**config.mk**
```make
export PLATFORM = asap7
export DESIGN_NAME = palindrome_sched
export DESIGN_NICKNAME = d
export VERILOG_FILES = /design/src/rtl/palindrome_sched.sv
export SDC_FILE = /design/constraint.sdc
export NUM_CORES = 1
export LEC_CHECK = 0
export BUFFER_PORTS_ARGS = -buffer_cell BUFx2_ASAP7_75t_R
export CAP_MARGIN = 20
export CELL_PAD_IN_SITES_DETAIL_PLACEMENT = 2
export CELL_PAD_IN_SITES_GLOBAL_PLACEMENT = 2
export CORE_MARGIN = 0.5
export CORE_UTILIZATION = 38
export CORNER = TC
export DETAILED_ROUTE_END_ITERATION = 7
export HOLD_SLACK_MARGIN = 12.0
export PLACE_DENSITY = 0.9
export SYNTH_ARGS = -nofsm -noshare
export SYNTH_HDL_FRONTEND = slang
export SYNTH_SLANG_ARGS = --single-unit
```
**constraint.sdc**
```tcl
# times in ps, capacitances in fF
create_clock -name clk -period 410 [get_ports clk]
set_clock_uncertainty 10 [all_clocks]
set_input_delay 82 -clock clk [delete_from_list [all_inputs] [get_ports clk]]
set_output_delay 82 -clock clk [all_outputs]
set_load 2 [all_outputs]
```
**src/rtl/palindrome_sched.sv**
```systemverilog
// palindrome_sched: round-robin scheduler sharing one 3-bit palindrome window engine; optional frame abort under PAL_SCHED_ABORT_EN
module palindrome_sched #(
  parameter int NUM_REQ   = 4,
  parameter int FRAME_LEN = 16,
  parameter int ID_W      = $clog2(NUM_REQ),
  parameter int CNT_W     = $clog2(FRAME_LEN+1)
) (
  input  logic               clk,
  input  logic               reset_n,
  input  logic [NUM_REQ-1:0] req_i,
  input  logic [NUM_REQ-1:0] bit_vld_i,
  input  logic [NUM_REQ-1:0] bit_i,
  output logic [NUM_REQ-1:0] gnt_o,
  output logic               bit_rdy_o,
  output logic               pal_o,
  output logic               res_vld_o,
  output logic [ID_W-1:0]    res_id_o,
  output logic [CNT_W-1:0]   res_hits_o,
  output logic               res_all_o,
  output logic               res_abort_o,
  output logic               busy_o
);
  typedef enum logic [1:0] {IDLE, GRANT, STREAM, REPORT} state_t;
  state_t state;
  logic [ID_W-1:0] g, rr_ptr, pick, cand;
  logic [1:0] h, fill;
  logic [CNT_W-1:0] cnt, hits, hits_nxt;
  logic vld_g, bit_g, abort, accept, last;
  assign vld_g = bit_vld_i[g];
  assign bit_g = bit_i[g];
`ifdef PAL_SCHED_ABORT_EN
  assign abort = (state == STREAM) && !req_i[g];
`else
  assign abort = 1'b0;
`endif
  assign accept   = (state == STREAM) && vld_g && !abort;
  assign pal_o    = accept && (fill == 2'd2) && (h[1] == bit_g);
  assign hits_nxt = hits + CNT_W'(pal_o);
  assign last     = accept && (cnt == CNT_W'(FRAME_LEN-1));
  assign busy_o   = (state != IDLE);
  // first requesting lane at or after rr_ptr, searching upward with wrap
  always_comb begin
    pick = rr_ptr;
    cand = '0;
    for (int i = NUM_REQ-1; i >= 0; i--) begin
      cand = ID_W'((int'(rr_ptr) + i) % NUM_REQ);
      if (req_i[cand]) pick = cand;
    end
  end
  // scheduler FSM, window engine and registered result fields
  always_ff @(posedge clk or negedge reset_n) begin
    if (!reset_n) begin
      state       <= IDLE;
      g           <= '0;
      rr_ptr      <= '0;
      h           <= '0;
      fill        <= '0;
      cnt         <= '0;
      hits        <= '0;
      gnt_o       <= '0;
      bit_rdy_o   <= 1'b0;
      res_vld_o   <= 1'b0;
      res_id_o    <= '0;
      res_hits_o  <= '0;
      res_all_o   <= 1'b0;
      res_abort_o <= 1'b0;
    end else begin
      res_vld_o <= 1'b0;
      case (state)
        IDLE: if (|req_i) begin
          g     <= pick;
          gnt_o <= NUM_REQ'(1) << pick;
          state <= GRANT;
        end
        GRANT: begin
          h         <= '0;
          fill      <= '0;
          cnt       <= '0;
          hits      <= '0;
          bit_rdy_o <= 1'b1;
          state     <= STREAM;
        end
        STREAM: begin
          if (accept) begin
            h    <= {h[0], bit_g};
            fill <= (fill == 2'd2) ? 2'd2 : fill + 2'd1;
            cnt  <= cnt + 1'b1;
            hits <= hits_nxt;
          end
          if (last || abort) begin
            state       <= REPORT;
            gnt_o       <= '0;
            bit_rdy_o   <= 1'b0;
            res_vld_o   <= 1'b1;
            res_id_o    <= g;
            res_hits_o  <= hits_nxt;
            res_all_o   <= !abort && (hits_nxt == CNT_W'(FRAME_LEN-2));
            res_abort_o <= abort;
          end
        end
        REPORT: begin
          rr_ptr <= (g == ID_W'(NUM_REQ-1)) ? '0 : g + 1'b1;
          state  <= IDLE;
        end
        default: state <= IDLE;
      endcase
    end
  end
endmodule

```
**asap7_excerpts/config.mk**
```make
# Some lines of asap7/config.mk
# A value set with ?= is a default, which the design's own settings replace.
export DONT_USE_CELLS          = *x1p*_ASAP7* *xp*_ASAP7*
export DONT_USE_CELLS          += SDF* ICG*
export IO_PLACER_H             ?= M4
export IO_PLACER_V             ?= M5
export PLACE_DENSITY ?= 0.60
export MIN_ROUTING_LAYER       ?= M2
export MIN_CLK_ROUTING_LAYER   ?= M4
export MAX_ROUTING_LAYER       ?= M7
```
**asap7_excerpts/tech.lef**
```lef
# Some lines of asap7/lef/asap7_tech_1x_201209.lef
LAYER M1
  TYPE ROUTING ;
  DIRECTION VERTICAL ;
  PITCH 0.036 ;
  WIDTH 0.018 ;
END M1
LAYER M2
  TYPE ROUTING ;
  DIRECTION HORIZONTAL ;
  WIDTH 0.018 ;
  PITCH 0.045 0.036 ;
END M2
LAYER M3
  TYPE ROUTING ;
  DIRECTION VERTICAL ;
  PITCH 0.036 ;
  WIDTH 0.018 ;
END M3
LAYER M4
  TYPE ROUTING ;
  DIRECTION HORIZONTAL ;
  PITCH 0.048 ;
  WIDTH 0.024 ;
END M4
LAYER M5
  TYPE ROUTING ;
  DIRECTION VERTICAL ;
  PITCH 0.048 ;
  WIDTH 0.024 ;
END M5
LAYER M6
  TYPE ROUTING ;
  DIRECTION HORIZONTAL ;
  PITCH 0.064 ;
  WIDTH 0.032 ;
END M6
LAYER M7
  TYPE ROUTING ;
  DIRECTION VERTICAL ;
  PITCH 0.064 ;
  WIDTH 0.032 ;
  TYPE ROUTING ;
  DIRECTION VERTICAL ;
END M7
# Some lines of asap7/lef/asap7sc7p5t_28_R_1x_220121a.lef
SITE asap7sc7p5t
  CLASS CORE ;
  SIZE 0.054 BY 0.270 ;
END asap7sc7p5t
```
**asap7_excerpts/setRC.tcl**
```tcl
# Some lines of asap7/setRC.tcl
# kohm/um and fF/um, for estimates until the routed wires are extracted.
set_layer_rc -layer M2 -resistance 4.62311E-02 -capacitance 1.84542E-01
set_layer_rc -layer M3 -resistance 3.63251E-02 -capacitance 1.53955E-01
set_layer_rc -layer M4 -resistance 2.03083E-02 -capacitance 1.89434E-01
set_layer_rc -layer M5 -resistance 1.93005E-02 -capacitance 1.71593E-01
set_layer_rc -layer M6 -resistance 1.18619E-02 -capacitance 1.76146E-01
set_layer_rc -layer M7 -resistance 1.25311E-02 -capacitance 1.47030E-01
set_wire_rc -signal -resistance 3.23151E-02 -capacitance 1.73323E-01
set_wire_rc -clock -resistance 5.13971E-02 -capacitance 1.44549E-01
```
**asap7_excerpts/cells.lib**
```liberty
/* An excerpt, not the whole library; the values are those that the flow read. Cells: for some kinds
   of gate, the type with the most instances after synthesis (run 1). It also covers part of the
   worst setup path after synthesis (run 1). Delay tables are given for some arcs of that path.
   Where several tables fit an arc's edges, the slowest sets its delay; tables that set no delay on
   this path are left out. Further tables are examples, with their first few index points only.
   Units and nominal conditions, the same in each file, are given once. Everything else is left out.
   */
/* asap7/lib/NLDM/asap7sc7p5t_AO_RVT_TT_nldm_211120.lib.gz */
library (asap7sc7p5t_AO_RVT_TT_nldm_211120) {
  delay_model : table_lookup;
  capacitive_load_unit (1,ff);
  leakage_power_unit : "1pW";
  time_unit : "1ps";
  voltage_unit : "1V";
  nom_temperature : 25;
  nom_voltage : 0.7;
  operating_conditions (PVT_0P7V_25C) {
    process : 1;
    temperature : 25;
    voltage : 0.7;
  }
  lu_table_template (delay_template_7x7_x1) {
    variable_1 : input_net_transition;
    variable_2 : total_output_net_capacitance;
  }
  cell (AO211x2_ASAP7_75t_R) {
    area : 0.23328;
    pin (Y) {
      direction : output;
      function : "(A1 * A2) + (B) + (C)";
      timing () {
        related_pin : "C";
        timing_sense : positive_unate;
        timing_type : combinational;
        when : "(A1 * !A2 * !B)";
        cell_rise (delay_template_7x7_x1) {
          index_1 ("5, 10, 20, 40, 80, 160, 320");
          index_2 ("1.44, 2.88, 5.76, 11.52, 23.04, 46.08, 92.16");
          values ( \
            "21.3322, 24.9741, 31.28, 42.9809, 65.8934, 111.542, 202.704", \
            "22.8735, 26.5072, 32.8108, 44.5207, 67.4417, 113.068, 204.24", \
            "26.2996, 29.9172, 36.2178, 47.943, 70.8731, 116.523, 207.684", \
            "32.4685, 36.096, 42.4712, 54.2034, 77.1331, 122.813, 213.991", \
            "41.2184, 45.1207, 51.6193, 63.5312, 86.5708, 132.123, 223.266", \
            "53.7444, 57.9709, 64.7911, 76.8208, 99.8414, 145.43, 236.635", \
            "71.5439, 76.4617, 83.9012, 96.1921, 119.259, 164.929, 256.28" \
          );
        }
      }
    }
    pin (A1) {
      direction : input;
      capacitance : 0.904652;
      rise_capacitance : 0.889725;
      fall_capacitance : 0.904652;
    }
    pin (A2) {
      direction : input;
      capacitance : 0.85239;
      rise_capacitance : 0.844793;
      fall_capacitance : 0.85239;
    }
    pin (B) {
      direction : input;
      capacitance : 0.820134;
      rise_capacitance : 0.806436;
      fall_capacitance : 0.820134;
    }
    pin (C) {
      direction : input;
      capacitance : 0.859869;
      rise_capacitance : 0.859869;
      fall_capacitance : 0.858046;
    }
  }
  cell (AO21x1_ASAP7_75t_R) {
    area : 0.08748;
    leakage_power () {
      value : 121.333;
    }
    pin (Y) {
      direction : output;
      function : "(A1 * A2) + (B)";
    }
    pin (A1) {
      direction : input;
      capacitance : 0.556025;
      rise_capacitance : 0.556025;
      fall_capacitance : 0.547479;
    }
    pin (A2) {
      direction : input;
      capacitance : 0.57002;
      rise_capacitance : 0.57002;
      fall_capacitance : 0.56961;
    }
    pin (B) {
      direction : input;
      capacitance : 0.570737;
      rise_capacitance : 0.56451;
      fall_capacitance : 0.570737;
    }
  }
}
/* asap7/lib/NLDM/asap7sc7p5t_INVBUF_RVT_TT_nldm_220122.lib.gz */
library (asap7sc7p5t_INVBUF_RVT_TT_nldm_211120) {
  lu_table_template (delay_template_7x7_x1) {
    variable_1 : input_net_transition;
    variable_2 : total_output_net_capacitance;
  }
  cell (INVx1_ASAP7_75t_R) {
    area : 0.04374;
    leakage_power () {
      value : 51.1588;
    }
    pin (Y) {
      direction : output;
      function : "!A";
      timing () {
        related_pin : "A";
        timing_sense : negative_unate;
        timing_type : combinational;
        cell_fall (delay_template_7x7_x1) {
          index_1 ("5, 10, 20, 40, 80, 160, 320");
          index_2 ("0.72, 1.44, 2.88, 5.76, 11.52, 23.04, 46.08");
          values ( \
            "6.00518, 8.39622, 13.0781, 22.4237, 41.1426, 78.379, 153.031", \
            "7.71302, 10.1596, 14.8368, 24.1492, 42.761, 80.0613, 154.617", \
            "10.1061, 13.3743, 18.4017, 27.697, 46.399, 83.5346, 158.105", \
            "13.269, 17.8226, 24.5832, 35.049, 53.655, 90.7296, 165.181", \
            "17.3575, 23.7179, 33.1966, 47.1425, 68.0362, 105.158, 179.514", \
            "22.5185, 31.2389, 44.3655, 63.7283, 92.1292, 134.491, 208.906", \
            "28.6074, 40.4989, 58.5851, 85.3283, 124.678, 182.428, 267.697" \
          );
        }
      }
    }
    pin (A) {
      direction : input;
      capacitance : 0.619928;
      rise_capacitance : 0.619928;
      fall_capacitance : 0.619647;
    }
  }
}
/* asap7/lib/NLDM/asap7sc7p5t_SEQ_RVT_TT_nldm_220123.lib */
library (asap7sc7p5t_SEQ_RVT_TT_nldm_220123) {
  power_lut_template (passive_power_template_7x1) {
    variable_1 : input_transition_time;
  }
  cell (DFFASRHQNx1_ASAP7_75t_R) {
    area : 0.37908;
    leakage_power () {
      value : 288.555;
    }
    pin (QN) {
      direction : output;
      function : "IQN";
    }
    pin (CLK) {
      direction : input;
      capacitance : 0.462899;
      rise_capacitance : 0.462899;
      fall_capacitance : 0.461096;
      internal_power () {
        when : "(!D * !RESETN * !SETN * !QN)";
        rise_power (passive_power_template_7x1) {
          index_1 ("5, 10");
          values ( \
            "0.267014, 0.264108" \
          );
        }
      }
    }
    pin (D) {
      direction : input;
      capacitance : 0.561679;
      rise_capacitance : 0.561679;
      fall_capacitance : 0.558755;
    }
    pin (RESETN) {
      direction : input;
      capacitance : 0.73979;
      rise_capacitance : 0.73979;
      fall_capacitance : 0.737324;
    }
    pin (SETN) {
      direction : input;
      capacitance : 1.07945;
      rise_capacitance : 1.07724;
      fall_capacitance : 1.07945;
    }
    ff (IQN,IQNN) {
      clear : "!SETN";
      clocked_on : "CLK";
      next_state : "!D";
      preset : "!RESETN";
    }
  }
}
```
; Yosys cells after proc, flatten, opt, wreduce, memory -nomap -nowiden
; Cells that the tools add are included.
[classes]
eq_ne = 11
magnitude_cmp = 5
add_sub_neg = 7
n_mux = 36
shift = 1
n_reduce_logical = 15
[op_table]
columns = cell, n
row1 = $mux W2, 10
row2 = $pmux W5 S2, 2
row3 = $lt A2 B3 Y1 const B, 5
row4 = $bmux W1 S2, 6
row5 = $eq A5 B4 Y1 const B, 2
row6 = $mux W5, 2
row7 = $reduce_and A2 Y1, 5
row8 = $mux W1, 9
row9 = $eq A2 B2 Y1 const B, 4
row10 = $mux W4, 2
row11 = $pmux W2 S2, 2
row12 = $pmux W2 S4, 1
row13 = $pmux W4 S2, 1
row14 = $add A2 B1 Y2 const B, 3
row15 = $reduce_bool A2 Y1, 3
row16 = $add A5 B1 Y5, 1
row17 = $add A5 B1 Y5 const B, 1
row18 = $add A2 B2 Y2 const B, 2
row19 = $logic_and A1 B1 Y1, 4
row20 = $ne A2 B2 Y1 const B, 2
row21 = $reduce_or A4 Y1, 1
row22 = $shl A1 B2 Y4 const A, 1
row23 = $reduce_and A3 Y1, 1
row24 = $eq A2 B1 Y1 const B, 1
row25 = 4 further kinds, 4
[totals]
wordCells = 88
inputBits = 14
register_bits = 34

; Depth between registers and ports, before layout
; Gate-level depths: netlist (run 1).
[depth]
ltp_word = 10
depth_mapped = 9
mapped_depth_nobuf = 7

; Worst setup path before layout (run 1)
; No wires, ideal clock.
[synth_path]
kind = flip-flop to output port
startpoint = register g[0]
endpoint = output pal_o
t_arrival_ps = 228.9
stages_incl_launch_ff = 8
path_slack_ps = 89.1
cell_sequence = DFFASRHQNx1 BUFx6f AND2x4 AO21x1 AOI22x1 BUFx3 AO211x2 INVx1
[synth_via]
elab_chain_cells = 5
word_cells_on_any_way = 8
cone_classes = 1 x eq/ne / 4 x mux / 3 x reduce/logical
[synth_lines]
columns = element, line
row1 = start: declaration, 25  ; logic [ID_W-1:0] g, rr_ptr, pick, cand;
row2 = start signal: assignment, 71  ; g <= pick;
row3 = $bmux W1 S2, 29  ; assign vld_g = bit_vld_i[g];
row4 = $mux W1 (not written as such), 29
row5 = $logic_and A1 B1 Y1, 36  ; assign accept = (state == STREAM) && vld_g && !abort;
row6 = $logic_and A1 B1 Y1, 37  ; assign pal_o = accept && (fill == 2'd2) && (h[1] == bit_g);
row7 = $logic_and A1 B1 Y1 (*), 37
row8 = end: declaration, 15  ; output logic pal_o,
; Every way passes the cells marked *; elsewhere a longest branch is shown, timed or not. The select of a mux whose other input is x is not followed.

; Worst setup path after layout (run 1)
[layout_path]
startpoint = register g[1]
endpoint = output pal_o
; Same word-level chain as after synthesis.

; Use of the excerpt's cells after synthesis (run 1)
[synth_cells_by_type]
columns = lib_cell, n, area_um2
row1 = DFFASRHQNx1, 34, 12.889
row2 = INVx1, 32, 1.400
row3 = AO21x1, 14, 1.225
row4 = AO211x2, 1, 0.233
row5 = types not in the excerpt (29), 123, 13.049
row6 = total, 204, 28.796

; Worst setup path after synthesis (run 1), arc by arc
; No wires, ideal clock.
[synth_launch]
kind = flip-flop to output port
launch_clk_at_ps = 0.0
[synth_path_arcs]
columns = lib_cell, pins, edges, input_transition_ps, load_cap_fF, arc_delay_ps, t_out_ps
row1 = DFFASRHQNx1, CLK -> QN, rise -> fall, 0.0, 1.67, 57.9, 57.9
row2 = BUFx6f, A -> Y, fall -> fall, 29.4, 8.09, 27.9, 85.8
row3 = AND2x4, A -> Y, fall -> fall, 14.4, 0.57, 20.2, 106.0
row4 = AO21x1, B -> Y, fall -> fall, 6.1, 1.51, 24.4, 130.4
row5 = AOI22x1, B1 -> Y, fall -> rise, 15.0, 1.73, 19.3, 149.7
row6 = BUFx3, A -> Y, rise -> rise, 26.1, 8.56, 32.4, 182.1
row7 = AO211x2, C -> Y, rise -> rise, 29.3, 2.60, 32.1, 214.2
row8 = INVx1, A -> Y, rise -> fall, 18.3, 2.00, 14.8, 228.9
[synth_capture]
t_arrival_ps = 228.9
required_time_ps = 318.0
path_slack_ps = 89.1

==> results of run 1 <==
cells by family after synthesis:
group           after synthesis  share of synthesized area
buf+inv                      41                     0.0800
other cells                   2                    0.00304
simple gates                 64                      0.211
xor+xnor                      4                     0.0223
compound gates               59                      0.236
flops                        34                      0.448
layout by cell type (no fill, tap or decap), types with 10 or more instances in the layout:
master,n
BUFx2,35
DFFASRHQNx1,34
TIEHIx1,34
INVx1,32
AO21x1,14
NAND2x1,12
NOR2x1,12
BUFx3,12
OR3x1,10
OA21x2,10
area by class of cell:
type	instances	area, um^2	area share
Multi-Input combinational cell	127	13.5	0.384
Sequential cell	34	12.9	0.366
Timing Repair Buffer	41	3.16	0.0899
Tap cell	64	1.87	0.0530
Tie cell	35	1.53	0.0435
Inverter	32	1.40	0.0398
Clock buffer	8	0.816	0.0232
synthesized netlist by cell type (2+ instances only):
cell          n  area, um^2
BUFx3         2       0.175
NAND2x1      12        1.05
AO21x1       14        1.22
AO32x1        6       0.700
AND2x2        8       0.700
AND3x1        6       0.525
AOI211x1      2       0.350
AO221x1       2       0.292
OA211x2       8       0.933
AOI21x1       4       0.467
AO22x1        4       0.525
DFFASRHQNx1  34        12.9
BUFx6f        3       0.437
AO22x2        2       0.292
OA21x2       10        1.02
BUFx2         4       0.292
OR4x1         3       0.306
XOR2x2        2       0.321
OR3x1        10       0.875
OR2x2         6       0.525
OAI21x1       4       0.467
NOR2x1       12        1.05
XNOR2x2       2       0.321
NAND3x1       2       0.321
NOR3x1        3       0.481
INVx1        32        1.40
where the power goes:
| part | switching, mW | internal [mW] | leakage, nW |
|---|---|---|---|
| combinational | 0.111 | 0.104 | 18.3 |
| clock | 0.0329 | 0.0331 | 0.955 |
| sequential | 0.0300 | 0.112 | 5.37 |
| total | 0.174 | 0.249 | 24.6 |
metal layers:
metal | share of wire | GRT usage | wire, um | vias to the layer above
M7 | 0 | 0 | 0 | -
M6 | 0 | 0 | 0 | 0
M5 | 0.016 | 0.0207 | 10 | 0
M4 | 0.048 | 0.0228 | 29 | 16
M3 | 0.56 | 0.178 | 340 | 83
M2 | 0.38 | 0.164 | 230 | 1169
M1 | - | - | - | 800
metrics by stage:
| step | worst slack, ps | instances | cell area (um^2) | total power, mW |
|---|---|---|---|---|
| 5_1_grt | 2.86 | 341 | 35.2 | 0.440 |
| 2_1_floorplan | 89.1 | 237 | 30.2 | 0.319 |
| 3_3_place_gp | 43.7 | 326 | 33.8 | 0.341 |
| 6_report | 14.8 | 341 | 35.2 | 0.423 |
| 3_5_place_dp | 41.2 | 326 | 33.8 | 0.346 |
| 4_1_cts | 3.07 | 336 | 34.7 | 0.414 |
state kept, by name (all words and copies together), names as in the netlist:
signal      cells
cnt             5
hits            5
res_hits_o      5
gnt_o           4
fill            2
g               2
h               2
res_id_o        2
rr_ptr          2
state           2
bit_rdy_o       1
res_all_o       1
res_vld_o       1
timing repair:
| item | CTS | global route |
|---|---|---|
| endpoints found under the setup margin | 1 | 1 |
| pin swaps | 0 | 3 |
| setup buffers | 2 | 5 |
final timing paths:
kind	start	slack [ps]	to	cells after the start
setup / recovery	g[1]	15	pal_o	6
setup reg to reg	state[0]	62	res_hits_o[3]	7
max in group asynchronous	reset_n	311	cnt[2]	1
min in group asynchronous	reset_n	40	res_hits_o[3]	1
hold / removal	h[0]	40	h[1]	1
hold reg to reg	h[0]	40	h[1]	1
worst max-delay path: cells and delay by family, from the launching register on:
kind                   cells  cell delay (ps)
AOI/OAI and AO/OA          2               80
DFF                        1               82
buffers and inverters      3               49
and+or+nand+nor            1               38
==> out/qor.yml, run 1 <==
layout:
  syn_to_final_growth_pct: 22.2
  diodes: 0
  drive_gt1_frac: 0.321
  utilization: 0.471
  finalNetCount: 290
  fillCellCount: 500
sta:
  worst_slew_pin_slew_ps: 155
  rsz0062_at_grt: "no"
  finalCriticalPeriod_ps: 395
  finalSetupViolCount: 0
  post-route-period-util: 0.964
  report.final.hold_viol_count: 0
  setup_tns_ps: 0
  max_freq_ghz: 2.53
  whs_ps: 39.9
  drv_slew: 0
  max-slew-margin-rel: 0.514
setup_path:
  crit_type: "reg -> out"
  cp-end-kind: "output pin"
  slowest_stage: "DFFASRHQNx1"
  cp_cell_sequence: "INVx1 -> OA211x2 -> OR3x1 -> AO211x2 -> INVx1 -> BUFx2"
  critPathLaunchType: "flip-flop"
  cp.arrival_ps: 303
  cp.required_ps: 318
  cp_max_fo: 6
  cpMostUsedCell: "INVx1"
  critical-path-max-stage-delay_ps: 82
drt:
  vias: 2068
  viasPerCell: 6.06
  wl_per_cell_um: 1.79
  dr.first_iter.drc_count: 36
  drc: 0
  final_antenna_net_count: 0
  drtPass1Iterations: 2
  routed_wl_um: 610
grt:
  grtUsageTotal: 0.0799
  grt_max_degree: 35
  grt_pass1_wl_um: 978
  grt_pass1_vias: 2103
  grt_remaining_overflow: 0
power:
  max-vdd-ir-drop_mv: 2.03
  power.density_cell_area_mw_per_mm2: 12000
  p_leak_nw: 24.6
job:
  cap_violations: 0
clocking:
  clockBufferDepth: 2
  cts_made_buffers: 5
  clock_latency_ps: 52
  cts-root-buf: "BUFx2"
  cts.reportedPaths.clkPinSlew_ps: 33
  cts_tree: "built"
  htreeDepth: 2
  clock_sinks: 34
  ctsHoldBuffers: 0
  cts_resized: 0
min_path:
  hold_path_class: "reg -> reg"
synthesis:
  yosysSeqAreaShare: 0.448
  syn_area_um2: 28.8
  yosysWarningCount: 1
  yosysUniqueCellTypes: 33
  synth_ff_type: "DFFASRHQNx1"
  ys_ff_latch: 34
  synthCells: 204
  synth_area_per_cell_um2: 0.141
  async_reset_ff_frac: 1.00
placement:
  io_buffers: 29
  gp_congestion: 0.518
  dp_hpwl_um: 451
floorplanning:
  start_util: 0.386
  die_x_um: 9.71
  die_h_um: 9.71
  rows: 32
  ioPinCount: 31
  coreArea_um2: 74.6
  die_area_um2: 94.2
run_status:
  status: "complete, no violations"
Note: power is estimated with default switching activity, not from simulation.
==> run 2, diff against run 1 <==
- CORE_MARGIN: 0.5 -> 1
==> run 2 against run 1 <==
Net effect:
- core utilization up 0.69 points
- first-iteration DRC count up 25%
- clock-buffer cell count down 2
- setup slack worse by 2.2 ps
- worst hold slack better by 4.1 ps
- total power down 4.7%
- largest power group unchanged
==> out/qor.yml, run 2 (synthesis gave the netlist of run 1 again) <==
run_status:
  status: "complete, no violations"
layout:
  finalNetCount: 287
  top_regs: "cnt: 5 flops, hits: 5 flops, res_hits_o: 5 flops"
  utilization: 0.478
  drive_gt1_frac: 0.309
  postLayoutCellArea_um2: 34.6
  diodes: 0
  syn_to_final_growth_pct: 20.1
  layout_common_cells: "DFFASRHQNx1, TIEHIx1, BUFx2"
sta:
  whs_ps: 44.0
  rsz0062_at_grt: "no"
  setup_tns_ps: 0
  drv_slew: 0
  report.final.hold_viol_count: 0
  worst_slew_pin_slew_ps: 154
  finalCriticalPeriod_ps: 397
  finalSetupViolCount: 0
  post-route-period-util: 0.969
  max_freq_ghz: 2.52
  max-slew-margin-rel: 0.519
power:
  max-vdd-ir-drop_mv: 2.62
  p_leak_nw: 23.7
  power.density_cell_area_mw_per_mm2: 11700
drt:
  routed_wl_um: 610
  m3_length_um: 320
  vias: 2046
  drtPass1Iterations: 4
  wirelength_m2_um: 232
  final_antenna_net_count: 0
  route.m4.wl_um: 41
  viasPerCell: 6.13
  wl_per_cell_um: 1.83
  drc: 0
  dr.first_iter.drc_count: 45
setup_path:
  slowest_stage: "DFFASRHQNx1"
  reg2reg_depth: 7
  path_delay_family: "compound AO/OA/AOI/OAI gates"
  crit_type: "reg -> out"
  reg2reg_to: "res_all_o"
  cp_cell_sequence: "BUFx3 -> NAND2x1 -> OA211x2 -> OR3x1 -> AO211x2 -> INVx1 -> BUFx2"
  critical-path-max-stage-delay_ps: 66
  r2r-start: "state[1]"
  rrSetupSlack_ps: 56
  cp.arrival_ps: 305
  cp.required_ps: 318
  critPathLaunchType: "flip-flop"
  cp_max_fo: 6
  cp_num_buf_inv: 3
  cp-end-kind: "output pin"
min_path:
  whs_endpoint: "h[1]"
  holdPathStages: 1
  min_from: "h[0]"
  hold_path_class: "reg -> reg"
grt:
  grtUsagem4: 0.0227
  top_usage_layer: "M3"
  grt_max_degree: 35
  grt_pass1_vias: 2097
  globalRoutem3Util: 0.154
  grt_remaining_overflow: 0
  grt_pass1_wl_um: 1010
  grtUsageTotal: 0.0705
  m2_usage: 0.145
placement:
  dp_hpwl_um: 469
  gp_congestion: 0.501
  io_buffers: 29
  placedInstanceArea_um2: 33.6
floorplanning:
  die_area_um2: 115
  rows: 31
  die_h_um: 10.7
  coreArea_um2: 72.3
  die_x_um: 10.7
  start_util: 0.398
  ioPinCount: 31
job:
  cap_violations: 0
clocking:
  cts.reportedPaths.clkPinSlew_ps: 32
  clock_latency_ps: 51
  htreeDepth: 2
  ctsHoldBuffers: 0
  clock_sinks: 34
  cts_resized: 0
  cts_made_buffers: 5
  cts-root-buf: "BUFx2"
  clockBufferDepth: 2
  cts_tree: "built"
[run 2: cell types whose count changed in the layout (fill, tap and decap cells not counted), sizes merged]
cell,before,now
BUF,49,44
[run 2: report_power, final]
group          leakage [nW]  switching [mW]  total [mW]  internal, mW
clock                 0.580          0.0304      0.0510        0.0206
sequential             5.37          0.0317       0.144         0.112
combinational          17.8           0.109       0.209        0.0998
[run 2: what timing repair did]
item	CTS	global route
setup endpoints to repair	1	1
setup buffers	3	2
pin swaps	0	0
[run 2: how the worst max path moves through the flow]
stage	startpoint	to	cells past startpoint
CTS	g[1]	pal_o	6
finish	g[0]	pal_o	7
detailed placement	g[0]	res_hits_o[3]	6
global placement	g[0]	res_hits_o[3]	6
floorplan	g[0]	pal_o	7
global route	g[0]	pal_o	7
[run 2: per-layer routing]
metal | vias to the layer above | share of wire
M6 | 0 | 0
M2 | 1164 | 0.38
M3 | 73 | 0.52
M4 | 17 | 0.067
M7 | - | 0
M1 | 792 | -
M5 | 0 | 0.026
[run 2: layout make-up]
class / instances / area (um^2)
clock buffer: 6 / 0.539
multi-input combinational: 127 / 13.5
inverter: 32 / 1.40
sequential: 34 / 12.9
tap: 62 / 1.81
timing repair buffer: 38 / 2.90
fill: 476 / 37.7
tie: 35 / 1.53
[run 2: metrics by stage]
step	cells	setup slack, ps	total power [mW]
6_report	334	12.6	0.403
2_1_floorplan	237	89.1	0.319
3_3_place_gp	323	57.1	0.340
5_1_grt	334	1.82	0.422
4_1_cts	332	1.36	0.401
3_5_place_dp	323	51.2	0.345
==> run 3, diff against run 2 <==
- CELL_PAD_IN_SITES_DETAIL_PLACEMENT: 2 -> 0
- CELL_PAD_IN_SITES_GLOBAL_PLACEMENT: 2 -> 1
- CORE_UTILIZATION: 38 -> 30
- HOLD_SLACK_MARGIN: 12.0 -> 8.0
- PLACE_DENSITY: 0.9 -> 0.68
==> run 3 against run 2 <==
Net effect:
- wire length decreased by 9.7%
- register-to-register slack gained 26 ps
- non-clock buffer count grew 4
- global-route usage down 2.1 points
- cell count increased by 3.9%
- core utilization shrank 9.5 points
- combinational power is 5% higher
- cell area rose by 1.8%
- sequential power fell by 4%
- largest cell class unchanged
==> out/qor.yml, run 3 (synthesis gave the netlist of run 1 again) <==
run_status:
  status: "complete, no violations"
setup_path:
  cp.required_ps: 318
  crit_type: "reg -> out"
  critPathLaunchType: "flip-flop"
  cp_max_fo: 5
  cp.arrival_ps: 301
  critical-path-max-stage-delay_ps: 77
  cpMostUsedCell: "INVx1"
  cp_cell_sequence: "INVx1 -> OA211x2 -> OR3x1 -> AO211x2 -> INVx1 -> BUFx2"
  cp-end-kind: "output pin"
  crit_start: "g[1]"
  r2r-start: "g[1]"
  slowest_stage: "DFFASRHQNx1"
power:
  max-vdd-ir-drop_mv: 2.16
  power.density_cell_area_mw_per_mm2: 11500
  p_leak_nw: 24.2
placement:
  dp_hpwl_um: 412
  gp_congestion: 0.523
  place_worst_setup_slack_ps: 55.2
  placedInstanceArea_um2: 34.1
  post-place-cells: 334
  io_buffers: 29
sta:
  report.final.hold_viol_count: 0
  whs_ps: 42.3
  post-route-period-util: 0.959
  max-slew-margin-rel: 0.529
  finalSetupViolCount: 0
  rsz0062_at_grt: "no"
  max_freq_ghz: 2.54
  finalCriticalPeriod_ps: 393
  worst_slew_pin_slew_ps: 151
  setup_tns_ps: 0
  setup_ws_ps: 16.7
  drv_slew: 0
drt:
  routed_wl_um: 551
  drc: 0
  route.m4.wl_um: 43
  wirelength_m2_um: 238
  final_antenna_net_count: 0
  drtPass1Iterations: 2
  wl_per_cell_um: 1.59
  dr.first_iter.drc_count: 40
  viasPerCell: 5.91
  m3_length_um: 259
  vias: 2052
clocking:
  cts.reportedPaths.clkPinSlew_ps: 30
  cts_tree: "built"
  htreeDepth: 2
  clock_latency_ps: 52
  cts-root-buf: "BUFx2"
  ctsHoldBuffers: 0
  cts_made_buffers: 5
  cts_resized: 0
  clockBufferDepth: 2
  clock_sinks: 34
grt:
  grt_max_degree: 35
  grt_pass1_wl_um: 878
  grt_pass1_vias: 1833
  grt_remaining_overflow: 0
  grtUsageTotal: 0.0499
layout:
  postLayoutCellArea_um2: 35.2
  instances_no_fill: 347
  syn_to_final_growth_pct: 22.2
  top_regs: "cnt: 5 flops, hits: 5 flops, res_hits_o: 5 flops"
  diodes: 0
  drive_gt1_frac: 0.321
  final_common_cell: "BUFx2"
  finalNetCount: 291
  layout_common_cells: "BUFx2, DFFASRHQNx1, TIEHIx1"
min_path:
  hold_path_class: "in -> async"
floorplanning:
  coreArea_um2: 91.9
  start_util: 0.313
  die_x_um: 11.8
  rows: 35
  ioPinCount: 31
  die_h_um: 11.8
  die_area_um2: 139
job:
  cap_violations: 0
==> run 3: worst paths after layout <==
kind	to	slack, ps	cells after the start
min	res_hits_o[2]	42	1
max reg2reg	res_all_o	82	7
min reg2reg	h[1]	42	1
max	pal_o	17	6
max in group asynchronous	gnt_o[0]	314	1
min in group clk	h[1]	42	1
==> run 3: through the flow <==
step            util  total power [mW]
2_1_floorplan      -             0.319
3_5_place_dp   0.371             0.348
3_3_place_gp   0.371             0.346
6_report       0.383             0.406
5_1_grt        0.383             0.425
4_1_cts        0.378             0.397
==> run 3: cell type report <==
type	instances	area (um^2)
fill	461	56.7
multi-input combinational	127	13.5
sequential	34	12.9
timing repair buffer	42	3.31
tap	70	2.04
tie	35	1.53
inverter	32	1.40
clock buffer	7	0.510
==> run 3: critical path: cells and delay by family (launching register included) <==
| family | cells | cell delay (ps) |
|---|---|---|
| flops | 1 | 77 |
| simple gates | 1 | 41 |
| buf+inv | 3 | 48 |
| compound gates | 2 | 81 |
==> run 3: repair_timing <==
| action | in CTS | in global routing |
|---|---|---|
| pin swaps | 0 | 0 |
| endpoints found under the setup margin | 1 | 1 |
| setup buffers | 1 | 5 |
==> run 3: routing by layer <==
| metal | up-vias | part of all wire | GRT usage |
|---|---|---|---|
| M7 | - | 0 | 0 |
| M6 | 0 | 0 | 0 |
| M5 | 0 | 0.016 | 0.00993 |
| M4 | 14 | 0.078 | 0.0273 |
| M3 | 76 | 0.47 | 0.0921 |
| M2 | 1161 | 0.43 | 0.116 |
| M1 | 801 | - | - |
==> run 3: where the power goes <==
| part | switching (mW) | total, mW | internal [mW] |
|---|---|---|---|
| sequential | 0.0255 | 0.138 | 0.112 |
| combinational | 0.112 | 0.220 | 0.108 |
| clock | 0.0312 | 0.0484 | 0.0172 |
| total | 0.169 | 0.406 | 0.237 |
